`config.mk`:
```
export PLATFORM = asap7
export DESIGN_NAME = wb_trace_buffer
export DESIGN_NICKNAME = d
export VERILOG_FILES = /design/src/rtl/wb_trace_buffer.sv
export SDC_FILE = /design/constraint.sdc
export NUM_CORES = 1
export LEC_CHECK = 0
export ABC_AREA = 1
export BUFFER_PORTS_ARGS = -buffer_cell BUFx2_ASAP7_75t_R
export CAP_MARGIN = 20
export CORE_MARGIN = 1.2
export CORE_UTILIZATION = 35
export CORNER = BC
export CTS_CLUSTER_DIAMETER = 10
export DETAILED_ROUTE_END_ITERATION = 16
export MAX_ROUTING_LAYER = M5
export PLACE_DENSITY = 0.6
export SKIP_CTS_REPAIR_TIMING = 1
export SYNTH_ARGS = -nofsm -noshare
export SYNTH_HDL_FRONTEND = slang
export SYNTH_SLANG_ARGS = --single-unit
```
`constraint.sdc`:
```
# times in ps, capacitances in fF
create_clock -name clk -period 400 [get_ports clk]
set_input_delay 60 -clock clk [delete_from_list [all_inputs] [get_ports clk]]
set_output_delay 60 -clock clk [all_outputs]
set_load 10 [all_outputs]
```
`src/rtl/wb_trace_buffer.sv`:
```
// rtl/wb_trace_buffer.sv - write-back trace FIFO that streams its contents as bytes after halt
// Optional feature macro: TRACE_CHECKSUM_EN (appends XOR checksum byte to the stream)
module wb_trace_buffer #(
  parameter int DEPTH        = 16,
  parameter int FLUSH_CYCLES = 4
) (
  input  logic                     clk,
  input  logic                     reset,
  input  logic [31:0]              i_result,
  input  logic                     i_result_valid,
  input  logic                     i_halt,
  output logic [7:0]               o_byte,
  output logic                     o_byte_valid,
  input  logic                     i_byte_ready,
  output logic [$clog2(DEPTH):0]   o_count,
  output logic                     o_overflow,
  output logic                     o_done
);

  localparam int AW = $clog2(DEPTH);
  localparam int CW = AW + 1;

  typedef enum logic [2:0] {
    S_CAPTURE,
    S_FLUSH,
    S_HDR,
    S_DATA,
    S_TAIL,
    S_DONE
  } state_t;

`ifdef TRACE_CHECKSUM_EN
  localparam state_t S_END = S_TAIL;
`else
  localparam state_t S_END = S_DONE;
`endif

  state_t          state, state_n;
  logic [AW-1:0]   wr_ptr, wr_ptr_n, rd_ptr, rd_ptr_n;
  logic [CW-1:0]   count_n;
  logic [3:0]      flush_cnt, flush_n;
  logic [1:0]      idx, idx_n;
  logic            overflow_n, valid_n, done_n;
  logic [7:0]      byte_n;
  logic            capturing, full, push, pop, hs;
  logic [31:0]     mem [DEPTH];
`ifdef TRACE_CHECKSUM_EN
  logic [7:0]      csum, csum_n;
`endif

  assign capturing = (state == S_CAPTURE) || (state == S_FLUSH);
  assign full      = (o_count == CW'(DEPTH));
  assign push      = capturing && i_result_valid && !full;
  assign hs        = o_byte_valid && i_byte_ready;
  assign pop       = (state == S_DATA) && hs && (idx == 2'd3);

  always_comb begin
    state_n    = state;
    flush_n    = flush_cnt;
    idx_n      = idx;
    wr_ptr_n   = push ? wr_ptr + AW'(1) : wr_ptr;
    rd_ptr_n   = pop  ? rd_ptr + AW'(1) : rd_ptr;
    count_n    = o_count;
    if (push)
      count_n = o_count + CW'(1);
    else if (pop)
      count_n = o_count - CW'(1);
    overflow_n = o_overflow | (capturing && i_result_valid && full);

    case (state)
      S_CAPTURE: begin
        if (i_halt) begin
          flush_n = 4'(FLUSH_CYCLES);
          state_n = (FLUSH_CYCLES == 0) ? S_HDR : S_FLUSH;
        end
      end
      S_FLUSH: begin
        flush_n = flush_cnt - 4'd1;
        if (flush_cnt <= 4'd1)
          state_n = S_HDR;
      end
      S_HDR: begin
        if (hs) begin
          idx_n   = 2'd0;
          state_n = (o_count == '0) ? S_END : S_DATA;
        end
      end
      S_DATA: begin
        if (hs) begin
          idx_n = idx + 2'd1;
          if (idx == 2'd3 && o_count == CW'(1))
            state_n = S_END;
        end
      end
`ifdef TRACE_CHECKSUM_EN
      S_TAIL: begin
        if (hs)
          state_n = S_DONE;
      end
`endif
      default: ;
    endcase

`ifdef TRACE_CHECKSUM_EN
    csum_n = csum;
    if (state == S_CAPTURE)
      csum_n = 8'd0;
    else if (hs)
      csum_n = csum ^ o_byte;
`endif

    // Output bytes are computed from next-state values so every output is a flop.
    valid_n = 1'b0;
    byte_n  = 8'd0;
    case (state_n)
      S_HDR: begin
        valid_n = 1'b1;
        byte_n  = 8'(count_n);
      end
      S_DATA: begin
        valid_n = 1'b1;
        byte_n  = mem[rd_ptr_n][{idx_n, 3'b000} +: 8];
      end
`ifdef TRACE_CHECKSUM_EN
      S_TAIL: begin
        valid_n = 1'b1;
        byte_n  = csum_n;
      end
`endif
      default: ;
    endcase
    done_n = (state_n == S_DONE);
  end

  always_ff @(posedge clk or negedge reset) begin
    if (!reset) begin
      state        <= S_CAPTURE;
      wr_ptr       <= '0;
      rd_ptr       <= '0;
      o_count      <= '0;
      flush_cnt    <= '0;
      idx          <= '0;
      o_overflow   <= 1'b0;
      o_byte       <= 8'd0;
      o_byte_valid <= 1'b0;
      o_done       <= 1'b0;
`ifdef TRACE_CHECKSUM_EN
      csum         <= 8'd0;
`endif
    end else begin
      state        <= state_n;
      wr_ptr       <= wr_ptr_n;
      rd_ptr       <= rd_ptr_n;
      o_count      <= count_n;
      flush_cnt    <= flush_n;
      idx          <= idx_n;
      o_overflow   <= overflow_n;
      o_byte       <= byte_n;
      o_byte_valid <= valid_n;
      o_done       <= done_n;
`ifdef TRACE_CHECKSUM_EN
      csum         <= csum_n;
`endif
    end
  end

  always_ff @(posedge clk) begin
    if (push)
      mem[wr_ptr] <= i_result;
  end

endmodule
```
==> results of run 1 <==
cell families (layout without fill, tap and decap cells):
| family | count (synthesis) | after routing | synth area share |
|---|---|---|---|
| DFF | 545 | 545 | 0.3944 |
| AOI/OAI and AO/OA | 1111 | 1111 | 0.2697 |
| other | 1 | 33 | 0.0001066 |
| xor gates and xnor gates | 10 | 10 | 0.003909 |
| buffers and inverters | 782 | 756 | 0.1043 |
| and+or+nand+nor | 1044 | 1044 | 0.2277 |
power by group through the flow:
stage | combinational [W] | sequential, W | clock (W)
final | 0.0000666 | 0.00200 | 0.00169
after global routing | 0.0000702 | 0.00200 | 0.00177
after CTS | 0.0000663 | 0.00201 | 0.00171
after detailed placement | 0.0000661 | 0.00207 | 0
after global placement | 0.0000664 | 0.00207 | 0
after floorplan | 0.0000523 | 0.00207 | 0
synth_stat cells (all sizes together), types with 3 or more instances:
cell,count
XOR2,9
AND2,7
AO21,623
BUF,248
OA21,56
OAI21,219
INV,534
NAND3,13
AND3,18
AOI21,209
NOR2,533
DFFHQN,512
AO32,3
NAND2,470
DFFASRHQN,33
flip-flops by register name, summed over array words and instances, names as in the netlist:
register,count
idx,2
o_overflow,1
o_count,5
wr_ptr,4
state,3
rd_ptr,4
o_byte,8
o_done,1
flush_cnt,4
o_byte_valid,1
mem,512
cell type report:
class	count	area share
clock buffers	48	0.02824
clock inverters	12	0.005856
inverters	534	0.05422
multi-input cells	2165	0.4758
flip-flops and latches	545	0.3735
well taps	316	0.02127
tie cells	33	0.003332
repair buffers	162	0.03780
metrics by stage:
stage | total power (W) | cells | utilization
after floorplan | 0.002125 | 3525 | -
after global placement | 0.002139 | 3750 | 0.3595
after detailed placement | 0.002139 | 3750 | 0.3595
after CTS | 0.003782 | 3810 | 0.3722
after global routing | 0.003840 | 3815 | 0.3725
final | 0.003762 | 3815 | 0.3725
path summary, 6_finish.rpt:
path                                     end  slack [ps]  cells after the start
worst max register to register     o_byte[4]          42                     11
worst max-delay path               o_byte[4]          42                     11
min in group clk                flush_cnt[0]           8                      3
worst min-delay path            flush_cnt[0]           5                      1
max in group asynchronous          wr_ptr[3]         357                      1
worst min register to register     wr_ptr[2]          46                      1
layer usage:
layer  up-vias  track usage  wire length, µm
M7           -            -                0
M6           0            -                0
M5           0      0.01051              140
M4         106      0.01646              631
M3        1000       0.1619             4317
M2       15050       0.2016             4010
M1       10800            -                -
==> results list, run 1 <==
- Critical register-to-register path startpoint: state[2]
- Once detail routing completed, the nets flagged for antenna violations numbered 0.
* Path type of the worst min-delay path: in2async
* Post-Route WL: just over 9000 µm
- The first global-routing pass estimated 13,640 µm of wire.
* Area occupied by registers: 161.8 µm²
- The later pin in the worst-skew pair is clocked with a latency of 76 ps.
- Clock tree synthesis found a total of 545 sinks.
- In this run the vertical extent of the chip is 36.64 µm.
* CP delay by family, top: simple AND/OR/NAND/NOR gates
- TritonCTS built the clock tree.
* Quantity of I/O buffers inserted on ports: 52
- TritonCTS created 34 clock buffers.
- The repair_antennas step left the layout with diodes totalling 0.
- Share of synthesized flip-flops with an asynchronous set or reset: 0.06055
* Cell with the largest stage delay on the worst path: DFFASRHQNx1_ASAP7_75t_R
- The tree is rooted in a BUFx8_ASAP7_75t_R.
- Entering global routing, the biggest net connects 49 pins.
* Fraction of power consumed by combinational cells: 0.018
* Type of destination of the critical path: flop
- Of the total power, the share spent switching nets is 0.2320.
- The number of buffers and inverters on the critical path is 1.
- 53 I/O pins were placed.
- The critical path in this run is classified as reg2reg.
* Worst-path maximum fanout: 42
- Final slew viol count: 0
- Walking the worst path, the cells encountered are NAND3x2, NOR2x2, XOR2x2, BUFx6f, NAND2x1, AO21x1, AOI21x1, OAI21x1, NAND3x1, AOI21x1, OAI21x1.
- Horiz. Die Dim: 36.64 µm
* Final-layout setup total negative slack: 0 ps
* Total number of H-tree levels: 2
* Violation count after the first detailed-route iteration: around 490
* Final net count: 3,512
* Power per cell area: 8683 nW/µm²
- Ratio of final minimum period to clock period: 0.8958
- Starting density of the core: 0.3528
- Using the TritonRoute via totals, the vias-per-cell ratio works out to 7.066.
- On the worst path, the slowest cell contributes a delay of 64 ps.
- Sequential share of the synthesized area: 0.3944
* Worst clock skew on the final layout: around 8.9 ps
- Post-detailed-route wirelength per cell: 2.385 µm
- Routed via count: 26,960
- RD Place Congestion: ~0.60
- Fin crit period: between 300 and 400 ps
- Of the total power, the clock network draws 0.449.
- The first detailed-routing pass took 4 iterations.
* Number of flip-flops and latches in the synthesized netlist: 545
- STA classifies the critical path startpoint as a flop.
- Gate count after technology mapping: 3,493
* Count of standard-cell rows: around 130
- Final Worst Setup Slack: 41.69 ps
* Setup violators final: 0
- Launch point of the worst path: state[2]
* Final standard cell area without fillers: 433.2 µm²
- Max IR drop VDD: between 4 and 5 mV
- Maximum root-to-sink buffer count: 3
- Commonest cells after routing, fill and taps aside: AO21x1_ASAP7_75t_R (623), NOR2x1_ASAP7_75t_R (530), INVx1_ASAP7_75t_R (528)
* Run status: complete, no violations
* Full die area: 1342 µm²
* Leading cell type in the layout, fill and taps excluded: AO21x1_ASAP7_75t_R
- At the worst endpoint, the required time is roughly 460 ps.
* Total standard cell area after synthesis: 410.3 µm²
* Worst slack after detailed placement: 50.28 ps
* Slew HR: 0.4715
- After legalization and detailed placement, the total HPWL measured 5920 µm.
- GRT Util Overall: 0.1048
- For this run, the number of Yosys warnings is 1.
* Total overflow reported by the global router: 0
- Top_reg_cell synth: DFFHQNx1_ASAP7_75t_R
- The number of hold-slack violations in the final timing report is 0.
- In this run the static leakage power is roughly 300 nW.
- Core Footprint: about 1200 µm²
- Average cell area after synthesis: 0.1175 µm²
* Power spent charging and discharging nets: 0.0008727 W
* Seq pwr share: 0.533
* Library cell occupying the most area in the post-synthesis netlist: DFFHQNx1_ASAP7_75t_R
- The via count of the first global-routing pass is 23,510.
- Of the post-synthesis cell area, the dominant cell type holds 0.3639.
* Synth unique cells: 29
- Cell internal power was estimated by the tool at 0.002889 W.
* Peak Freq: 2791 MHz
- Once placement finished, the instance area stood at 418.1 µm².
* Clock transition at the registers of the reported paths: 13 ps
- After filler insertion, the fill cell instance count of the layout stands at roughly 5,900.
- Share of post-route cells with drive strength above 1: 0.09346
* Synth-to-Final Area Change: 5.590%
* Min Hold Slack: approximately 5.2 ps
* Number of remaining DRC errors: 0
- In the final layout, the multi-input gates occupy 206.1 µm².
- The tool flagged a number of max-cap violations equal to 0.
* RSZ-0062 raised after global routing: false
- Synth area leaders: DFFHQNx1_ASAP7_75t_R (36%), AO21x1_ASAP7_75t_R (13%), NOR2x1_ASAP7_75t_R (11%), NAND2x1_ASAP7_75t_R (9.8%), OAI21x1_ASAP7_75t_R (6.2%)
* Transition time of the tightest slew-check pin: 169.1 ps
* CP arrival: 415 ps
No activity file was read; power rests on OpenSTA's default activity.
==> run 2: changes to the inputs <==
--- a/config.mk
+++ b/config.mk
@@ -9,12 +9,12 @@
 export BUFFER_PORTS_ARGS = -buffer_cell BUFx2_ASAP7_75t_R
 export CAP_MARGIN = 20
 export CORE_MARGIN = 1.2
-export CORE_UTILIZATION = 35
+export CORE_UTILIZATION = 65
 export CORNER = BC
 export CTS_CLUSTER_DIAMETER = 10
 export DETAILED_ROUTE_END_ITERATION = 16
 export MAX_ROUTING_LAYER = M5
-export PLACE_DENSITY = 0.6
+export PLACE_DENSITY = 0.92
 export SKIP_CTS_REPAIR_TIMING = 1
 export SYNTH_ARGS = -nofsm -noshare
 export SYNTH_HDL_FRONTEND = slang
==> results list, run 2 (same netlist as run 1, synthesis figures left out) <==
- Data required time at the worst endpoint: 460 ps (was 456 ps)
* Type of destination of the critical path: flop (unchanged)
* RD Place Congestion: 0.6207 (was 0.6035)
- Slew HR: 0.5252 (was 0.4715)
- The HPWL reported at the end of detailed placement was 5266 µm (was 5920 µm).
- Core Footprint: 622.4 µm² (was 1163 µm²)
- Number of I/O pins: 53 (unchanged)
- Commonest cells after routing, fill and taps aside: AO21x1_ASAP7_75t_R (623), NOR2x1_ASAP7_75t_R (530), INVx1_ASAP7_75t_R (527) (was AO21x1_ASAP7_75t_R (623), NOR2x1_ASAP7_75t_R (530), INVx1_ASAP7_75t_R (528))
- The power density of the placed cells was 8670 nW/µm² (was 8683 nW/µm²).
- The TritonCTS buffer count is 28 (was 34).
- Largest registers: mem x512, o_byte x8, o_count x5 (unchanged).
- The max-capacitance violation count came to 0 (unchanged).
- Cell-internal power: 0.002897 W (was 0.002889 W)
* Cell leakage power: 290.6 nW (was 293.6 nW)
- The critical-path maximum fanout is 24 (was 42).
* Ratio of final minimum period to clock period: 0.8831 (was 0.8958)
- The startpoint of the most critical register-to-register path is state[2] (unchanged).
- Chip Height: 27.52 µm (was 36.64 µm)
- Power share of the clock group: 0.441 (was 0.449)
* Most flops, register: mem (unchanged)
* Share of post-route cells with drive strength above 1: 0.08696 (was 0.09346)
- The most common cell after layout, fill and taps aside is AO21x1_ASAP7_75t_R (unchanged).
* Quantity of I/O buffers inserted on ports: 52 (unchanged)
- Final slew viol count: 0 (unchanged)
* Post-DR vias/cell: 7.544 (was 7.066)
- Class of the most critical setup path: reg2reg (unchanged)
- The switching part of the total power is 0.2158 (was 0.2320).
* Power spent charging and discharging nets: 0.0007975 W (was 0.0008727 W)
- Post-detailed-route wirelength per cell: 2.226 µm (was 2.385 µm)
- R2r setup slk: 47 ps (was 42 ps)
- The destination of the worst register-to-register timing path was o_byte[0] (was o_byte[4]).
- RSZ-0062 raised after global routing: false (unchanged)
- The sort of element at the start of the critical path is a flop (unchanged).
* Routed via count: 27,590 (was 26,960)
* Clock transition at the registers of the reported paths: 15 ps (was 13 ps)
* Run status: complete, no violations (unchanged)
* TritonCTS clock tree: built (unchanged)
* Post-Route WL: 8142 µm (was 9100 µm)
* Fraction of power consumed by combinational cells: 0.018 (about the same)
- Flip-flop count of the largest register, all copies and words added: 512 (unchanged)
- The global-route wire length before repair is 12,750 µm (was 13,640 µm).
- Number of remaining DRC errors: 0 (unchanged)
- The number of nets at the end of the flow is 3,488 (was 3,512).
- Starting density of the core: 0.6592 (was 0.3528)
- Total number of H-tree levels: 1 (was 2)
- Count of standard-cell rows: 92 (was 126)
- The type of the tightest min-delay check is in2async (unchanged).
* Total iterations of the first detailed-routing run: 4 (unchanged)
- Seq pwr share: 0.542 (was 0.533)
- Violation count after the first detailed-route iteration: 574 (was 485)
- The accumulated negative setup slack is 0 ps (unchanged).
- The area of the die came to 757.5 µm² (was 1342 µm²).
* Transition time of the tightest slew-check pin: 151.9 ps (was 169.1 ps)
- The final worst-path setup slack came to 46.77 ps (was 41.69 ps).
- The highest clock rate is 2831 MHz (was 2791 MHz).
* Number of global-route vias before repair: 24,800 (was 23,510)
* Largest net degree at the start of global routing: 50 (was 49)
- The residual antenna-violating net count after detailed routing is 0 (unchanged).
- The all-layer global routing usage came to 0.1654 (was 0.1048).
- Setup violators final: 0 (unchanged)
* CP arrival: 414 ps (was 415 ps)
- The number of cell instances on the worst register-to-register path came to 12 (was 11).
- Fin crit period: 353.2 ps (was 358.3 ps)
* Synth-to-Final Area Change: 3.877% (was 5.590%)
* Post-layout total power: 0.003695 W (was 0.003762 W)
- Final hold violation count: 0 (unchanged)
- Worst slack after detailed placement: 47.53 ps (was 50.28 ps)
- Clk sinks: 545 (unchanged)
- The clock skew was 9.905 ps (was 8.885 ps).
* Clk Latency, worst-skew pair: 79 ps (was 76 ps)
* Ant. Diodes: 0 (unchanged)
* Total overflow reported by the global router: 0 (unchanged)
- The root buffer cell is BUFx8_ASAP7_75t_R (unchanged).
- The width of the chip came to 27.52 µm (was 36.64 µm).
- Max IR drop VDD: 4.314 mV (was 4.155 mV)
- The number of buffers between clock root and the deepest sink was 3 (unchanged).
## run 2: changes by cell type in the layout (fill, tap and decap cells not counted), moves of 2 or more
cell / before / now
BUFx4f_ASAP7_75t_R: 7 / 3
INVx3_ASAP7_75t_R: 5 / 3
BUFx3_ASAP7_75t_R: 53 / 38
INVx8_ASAP7_75t_R: 2 / 0
BUFx12_ASAP7_75t_R: 3 / 8
BUFx16f_ASAP7_75t_R: 30 / 26
BUFx6f_ASAP7_75t_R: 52 / 49
BUFx24_ASAP7_75t_R: 0 / 2
## run 2: final cells by class
cell class                      instances  area, µm²
Clock buffer                           47      12.42
Clock inverter                          5     0.9185
Fill cell                            3001      196.2
Inverter                              534      23.49
Multi-Input combinational cell       2165      206.1
Sequential cell                       545      161.8
Tap cell                              184      5.365
Tie cell                               33      1.443
Timing Repair Buffer                  144      14.62
## run 2: how the worst max path moves through the flow
stage,from,to,slack (ps),cells past startpoint
6_report,state[2],o_byte[0],47,12
5_1_grt,state[2],o_byte[0],41,12
4_1_cts,state[2],o_byte[4],56,12
3_5_place_dp,i_byte_ready,o_byte[4],48,15
3_3_place_gp,i_byte_ready,o_byte[2],50,16
2_1_floorplan,i_byte_ready,o_byte[3],114,14
## run 2: metal layers
metal | GRT usage | routed length [µm] | vias to the layer above
M3 | 0.2747 | 4131 | 1832
M7 | - | 0 | -
M4 | 0.01920 | 1105 | 135
M5 | 0.01403 | 124 | 0
M2 | 0.3056 | 2780 | 14870
M6 | - | 0 | 0
M1 | - | - | 10750
## run 2: per-stage QoR
| stage | hold WS, ps | std cells | utilization | cell area [µm²] |
|---|---|---|---|---|
| detailed placement | 46.04 | 3600 | 0.6627 | 412.5 |
| floorplan | 43.01 | 3525 | - | 411.7 |
| CTS | -5.479 | 3652 | 0.6842 | 425.8 |
| global placement | 45.93 | 3600 | 0.6627 | 412.5 |
| finish | 1.671 | 3657 | 0.6847 | 426.2 |
| global route | 0.03281 | 3657 | 0.6847 | 426.2 |
## run 2: power groups by stage
stage               Sequential, W  Combinational, W  Clock [W]
detailed placement        0.00207         0.0000639          0
global placement          0.00207         0.0000638          0
CTS                       0.00201         0.0000640    0.00162
finish                    0.00200         0.0000655    0.00163
global route              0.00200         0.0000679    0.00168
floorplan                 0.00207         0.0000523          0
## run 2: worst max-delay path, cell delays in order, from the launching register on
cell	delay [ps]
DFFASRHQNx1_ASAP7_75t_R	65
NAND2x1_ASAP7_75t_R	30
NOR2x1_ASAP7_75t_R	22
NAND2x2_ASAP7_75t_R	24
OAI21x1_ASAP7_75t_R	14
NAND2x2_ASAP7_75t_R	40
BUFx6f_ASAP7_75t_R	30
OAI21x1_ASAP7_75t_R	16
AOI21x1_ASAP7_75t_R	12
OAI21x1_ASAP7_75t_R	13
NAND3x1_ASAP7_75t_R	23
AOI21x1_ASAP7_75t_R	12
OAI21x1_ASAP7_75t_R	12
==> run 3: changes to the inputs <==
--- a/config.mk
+++ b/config.mk
@@ -5,16 +5,15 @@
 export SDC_FILE = /design/constraint.sdc
 export NUM_CORES = 1
 export LEC_CHECK = 0
-export ABC_AREA = 1
 export BUFFER_PORTS_ARGS = -buffer_cell BUFx2_ASAP7_75t_R
 export CAP_MARGIN = 20
 export CORE_MARGIN = 1.2
-export CORE_UTILIZATION = 65
+export CORE_UTILIZATION = 31
 export CORNER = BC
 export CTS_CLUSTER_DIAMETER = 10
 export DETAILED_ROUTE_END_ITERATION = 16
 export MAX_ROUTING_LAYER = M5
-export PLACE_DENSITY = 0.92
+export PLACE_DENSITY = 0.56
 export SKIP_CTS_REPAIR_TIMING = 1
 export SYNTH_ARGS = -nofsm -noshare
 export SYNTH_HDL_FRONTEND = slang
==> results list, run 3 <==
- The root buffer cell was BUFx8_ASAP7_75t_R (unchanged).
* Worst clock skew on the final layout: 8.502 ps (was 9.905 ps)
* Count of standard-cell rows: 134 (was 92)
- The cell count after synthesis came to 3,187 (was 3,493).
- RSZ-0062 raised after global routing: false (unchanged)
- Most frequent cells after synthesis: DFFHQNx1_ASAP7_75t_R (512), AO21x1_ASAP7_75t_R (505), NOR2x1_ASAP7_75t_R (474), BUFx2_ASAP7_75t_R (269), NAND2x1_ASAP7_75t_R (220) (was AO21x1_ASAP7_75t_R (623), NOR2x1_ASAP7_75t_R (530), INVx1_ASAP7_75t_R (527), DFFHQNx1_ASAP7_75t_R (512), NAND2x1_ASAP7_75t_R (459)).
- The final antenna diode count came to 0 (unchanged).
- Commonest cells after routing, fill and taps aside: DFFHQNx1_ASAP7_75t_R (512), AO21x1_ASAP7_75t_R (504), NOR2x1_ASAP7_75t_R (474) (was AO21x1_ASAP7_75t_R (623), NOR2x1_ASAP7_75t_R (530), INVx1_ASAP7_75t_R (527))
* Number of global-route vias before repair: 24,490 (was 24,800)
- Clk Latency, worst-skew pair: 74 ps (was 79 ps)
- The width of the chip came to 38.80 µm (was 27.52 µm).
- Maximum root-to-sink buffer count: 3 (unchanged)
- Number of remaining DRC errors: 0 (unchanged)
- The critical-path maximum fanout came to 36 (was 24).
- Critical path startpoint category: flop (unchanged)
- The global-route wire length before repair is 15,690 µm (was 12,750 µm).
- The fraction of power consumed by sequential logic is 0.520 (was 0.542).
* Clock transition at the registers of the reported paths: 15 ps (about the same)
- Sequential share of the synthesized area: 0.3940 (was 0.3944)
- The total of endpoints with negative setup slack in the final report is 0 (unchanged).
* Run status: complete, no violations (unchanged)
- The vias per cell is 8.391 (was 7.544).
* Total iterations of the first detailed-routing run: 4 (unchanged)
- Synth unique cells: 49 (was 29)
- Most used standard cell by instance count after synthesis: DFFHQNx1_ASAP7_75t_R (was AO21x1_ASAP7_75t_R)
- The highest clock rate is 2576 MHz (was 2831 MHz).
- The area of the die came to 1505 µm² (was 757.5 µm²).
- Fin crit period: 388.3 ps (was 353.2 ps)
- The floorplan die height came to 38.80 µm (was 27.52 µm).
- Average cell area after synthesis: 0.1289 µm² (was 0.1175 µm²)
- Synth Warn #: 1 (unchanged)
- The power density of the placed cells is 9002 nW/µm² (was 8670 nW/µm²).
- The vias after detailed routing was 28,970 (was 27,590).
* Class of the most critical setup path: reg2reg (unchanged)
- The max-slew violation count came to 0 (unchanged).
- Most flops, register: mem (unchanged)
* Largest net degree at the start of global routing: 74 (was 50)
- Total CTS buffers: 34 (was 28)
- The residual antenna-violating net count after detailed routing came to 0 (unchanged).
- Clk sinks: 545 (unchanged)
- The detailed router's first-iteration violation count came to 779 (was 574).
- The switching component of the power came to 0.0008481 W (was 0.0007975 W).
* Post-detailed-route wirelength per cell: 3.153 µm (was 2.226 µm)
* CP arrival: 454 ps (was 414 ps)
- Switching share of total power: 0.2201 (was 0.2158)
* Power share of the clock group: 0.459 (was 0.441)
* Quantity of I/O buffers inserted on ports: 52 (unchanged)
- The static power due to leakage was 295.3 nW (was 290.6 nW).
- Share of post-route cells with drive strength above 1: 0.2067 (was 0.08696)
* Total standard cell area after synthesis: 410.7 µm² (was 410.3 µm²)
- The prevailing post-synth register cell is DFFHQNx1_ASAP7_75t_R (unchanged).
- Number of I/O pins: 53 (unchanged)
- The area added between synthesis and finish is 4.235% (was 3.877%).
- Final net count: 3,131 (was 3,488)
* Final hold violation count: 0 (unchanged)
- The max-capacitance violation count was 0 (unchanged).
* Core Footprint: 1315 µm² (was 622.4 µm²)
- HPWL after detailed placement: 6963 µm (was 5266 µm)
* Path type of the worst min-delay path: in2reg (was in2async)
* Share of the synthesized area in the top cell type: 0.3635 (was 0.3639)
- Transition time of the tightest slew-check pin: 192.3 ps (was 151.9 ps)
- The critical path capture point type is a flop (unchanged).
* Total number of H-tree levels: 2 (was 1)
* Core occupancy in the finished layout: 0.3256 (was 0.6847)
* Total overflow reported by the global router: 0 (unchanged)
* Post-Route WL: 10,880 µm (was 8142 µm)
* Share of synthesized flip-flops with an asynchronous set or reset: 0.06055 (unchanged)
- Largest registers: mem x512, o_byte x8, o_count x5 (unchanged).
- The accumulated negative setup slack came to 0 ps (unchanged).
* Cell-internal power: 0.003005 W (was 0.002897 W)
- GRT Util Overall: 0.1087 (was 0.1654)
- Max IR drop VDD: 3.782 mV (was 4.314 mV)
- Number of flip-flops and latches in the synthesized netlist: 545 (unchanged)
- Starting density of the core: 0.3124 (was 0.6592)
- The combinational fraction of design power was 0.020 (was 0.018).
* Library cell occupying the most area in the post-synthesis netlist: DFFHQNx1_ASAP7_75t_R (unchanged)
- Synth area leaders: DFFHQNx1_ASAP7_75t_R (36%), AO21x1_ASAP7_75t_R (11%), NOR2x1_ASAP7_75t_R (10%), BUFx2_ASAP7_75t_R (4.8%), NAND2x1_ASAP7_75t_R (4.7%) (was DFFHQNx1_ASAP7_75t_R (36%), AO21x1_ASAP7_75t_R (13%), NOR2x1_ASAP7_75t_R (11%), NAND2x1_ASAP7_75t_R (9.8%), OAI21x1_ASAP7_75t_R (6.2%)).
- The fill cell instance count of the final layout is 5,943 (was 3,001).
- The routability-driven placement congestion ratio came to 0.6275 (was 0.6207).
* Data required time at the worst endpoint: 466 ps (was 460 ps)
- The most common cell after layout, fill and taps aside is DFFHQNx1_ASAP7_75t_R (was AO21x1_ASAP7_75t_R).
- The flip-flop count of the largest register, all copies and words added is 512 (unchanged).
* Ratio of final minimum period to clock period: 0.9707 (was 0.8831)
- The worst slew margin relative to its limit was 0.3991 (was 0.5252).
- TritonCTS clock tree: built (unchanged)
-- run 3: cell count changes after synthesis, moves of 55 or more --
cell and change:
BUFx2_ASAP7_75t_R +74, AND2x2_ASAP7_75t_R +103, OA21x2_ASAP7_75t_R +67, NOR2x1_ASAP7_75t_R -56, NAND2x1_ASAP7_75t_R -239, OAI22x1_ASAP7_75t_R +55
OAI21x1_ASAP7_75t_R -164, AOI21x1_ASAP7_75t_R -198, INVx1_ASAP7_75t_R -343, AO21x1_ASAP7_75t_R -118
-- run 3: power groups by stage --
stage	registers, W	logic, W	clock network (W)
floorplan	0.00208	0.0000485	0
global placement	0.00208	0.0000792	0
detailed placement	0.00208	0.0000793	0
CTS	0.00201	0.0000795	0.00178
global route	0.00200	0.0000832	0.00185
finish	0.00201	0.0000789	0.00177
-- run 3: path summary, 6_finish.rpt --
| kind | depth (start not counted) | start | slack, ps | end |
|---|---|---|---|---|
| min in group asynchronous | 2 | reset | 14 | o_done |
| max in group asynchronous | 2 | reset | 349 | o_byte[1] |
| max reg2reg | 10 | state[0] | 12 | o_byte[1] |
| max | 10 | state[0] | 12 | o_byte[1] |
| min | 3 | i_halt | 11 | flush_cnt[0] |
| min reg2reg | 1 | o_overflow | 38 | o_overflow |
-- run 3: worst max-delay path: stages (launching register included) --
cell and delay (ps):
DFFASRHQNx1_ASAP7_75t_R 61, INVx2_ASAP7_75t_R 21, AND3x1_ASAP7_75t_R 50, BUFx6f_ASAP7_75t_R 28, AO21x2_ASAP7_75t_R 22, BUFx6f_ASAP7_75t_R 21, OAI22x1_ASAP7_75t_R 16, OR5x1_ASAP7_75t_R 38
AO33x2_ASAP7_75t_R 30, OA21x2_ASAP7_75t_R 19, AO221x1_ASAP7_75t_R 23
-- run 3: final cells by class --
class                           count  area, µm²  share of cell area
Multi-Input combinational cell   2136      216.3              0.5052
Sequential cell                   545      161.8              0.3780
Timing Repair Buffer              151      15.06             0.03518
Clock buffer                       52      13.81             0.03225
Tap cell                          336      9.798             0.02289
Inverter                          193      8.617             0.02013
Tie cell                           33      1.443            0.003372
Clock inverter                      6      1.283            0.002997
-- run 3: metal layers --
metal | up-vias | wire, µm | GRT usage
M5 | 0 | 232 | 0.01255
M7 | - | 0 | -
M4 | 147 | 953 | 0.02360
M3 | 1514 | 5128 | 0.1661
M2 | 16400 | 4570 | 0.2042
M1 | 10910 | - | -
M6 | 0 | 0 | -
-- run 3: through the flow --
step                      total power, W  setup slack (ps)  cells  hold slack, ps  instance area (µm²)
after floorplan                 0.002124             100.5   3219           35.92                412.1
after detailed placement        0.002155             31.97   3393           37.74                412.9
after global placement          0.002155             35.31   3393           37.25                412.9
after global routing            0.003931             14.29   3452           2.901                428.1
after CTS                       0.003871             30.27   3451          0.7964                428.0
final                           0.003854             11.73   3452           10.71                428.1
-- run 3: cell families (layout without fill, tap and decap cells) --
logic type	Yosys count	count (layout)	share of synthesized area
AOI/OAI and AO/OA	1004	1004	0.2718
and+or+nand+nor	1123	1123	0.2506
DFF	545	545	0.3940
xor gates and xnor gates	9	9	0.003550
buffers and inverters	505	402	0.07994
other	1	33	0.0001065
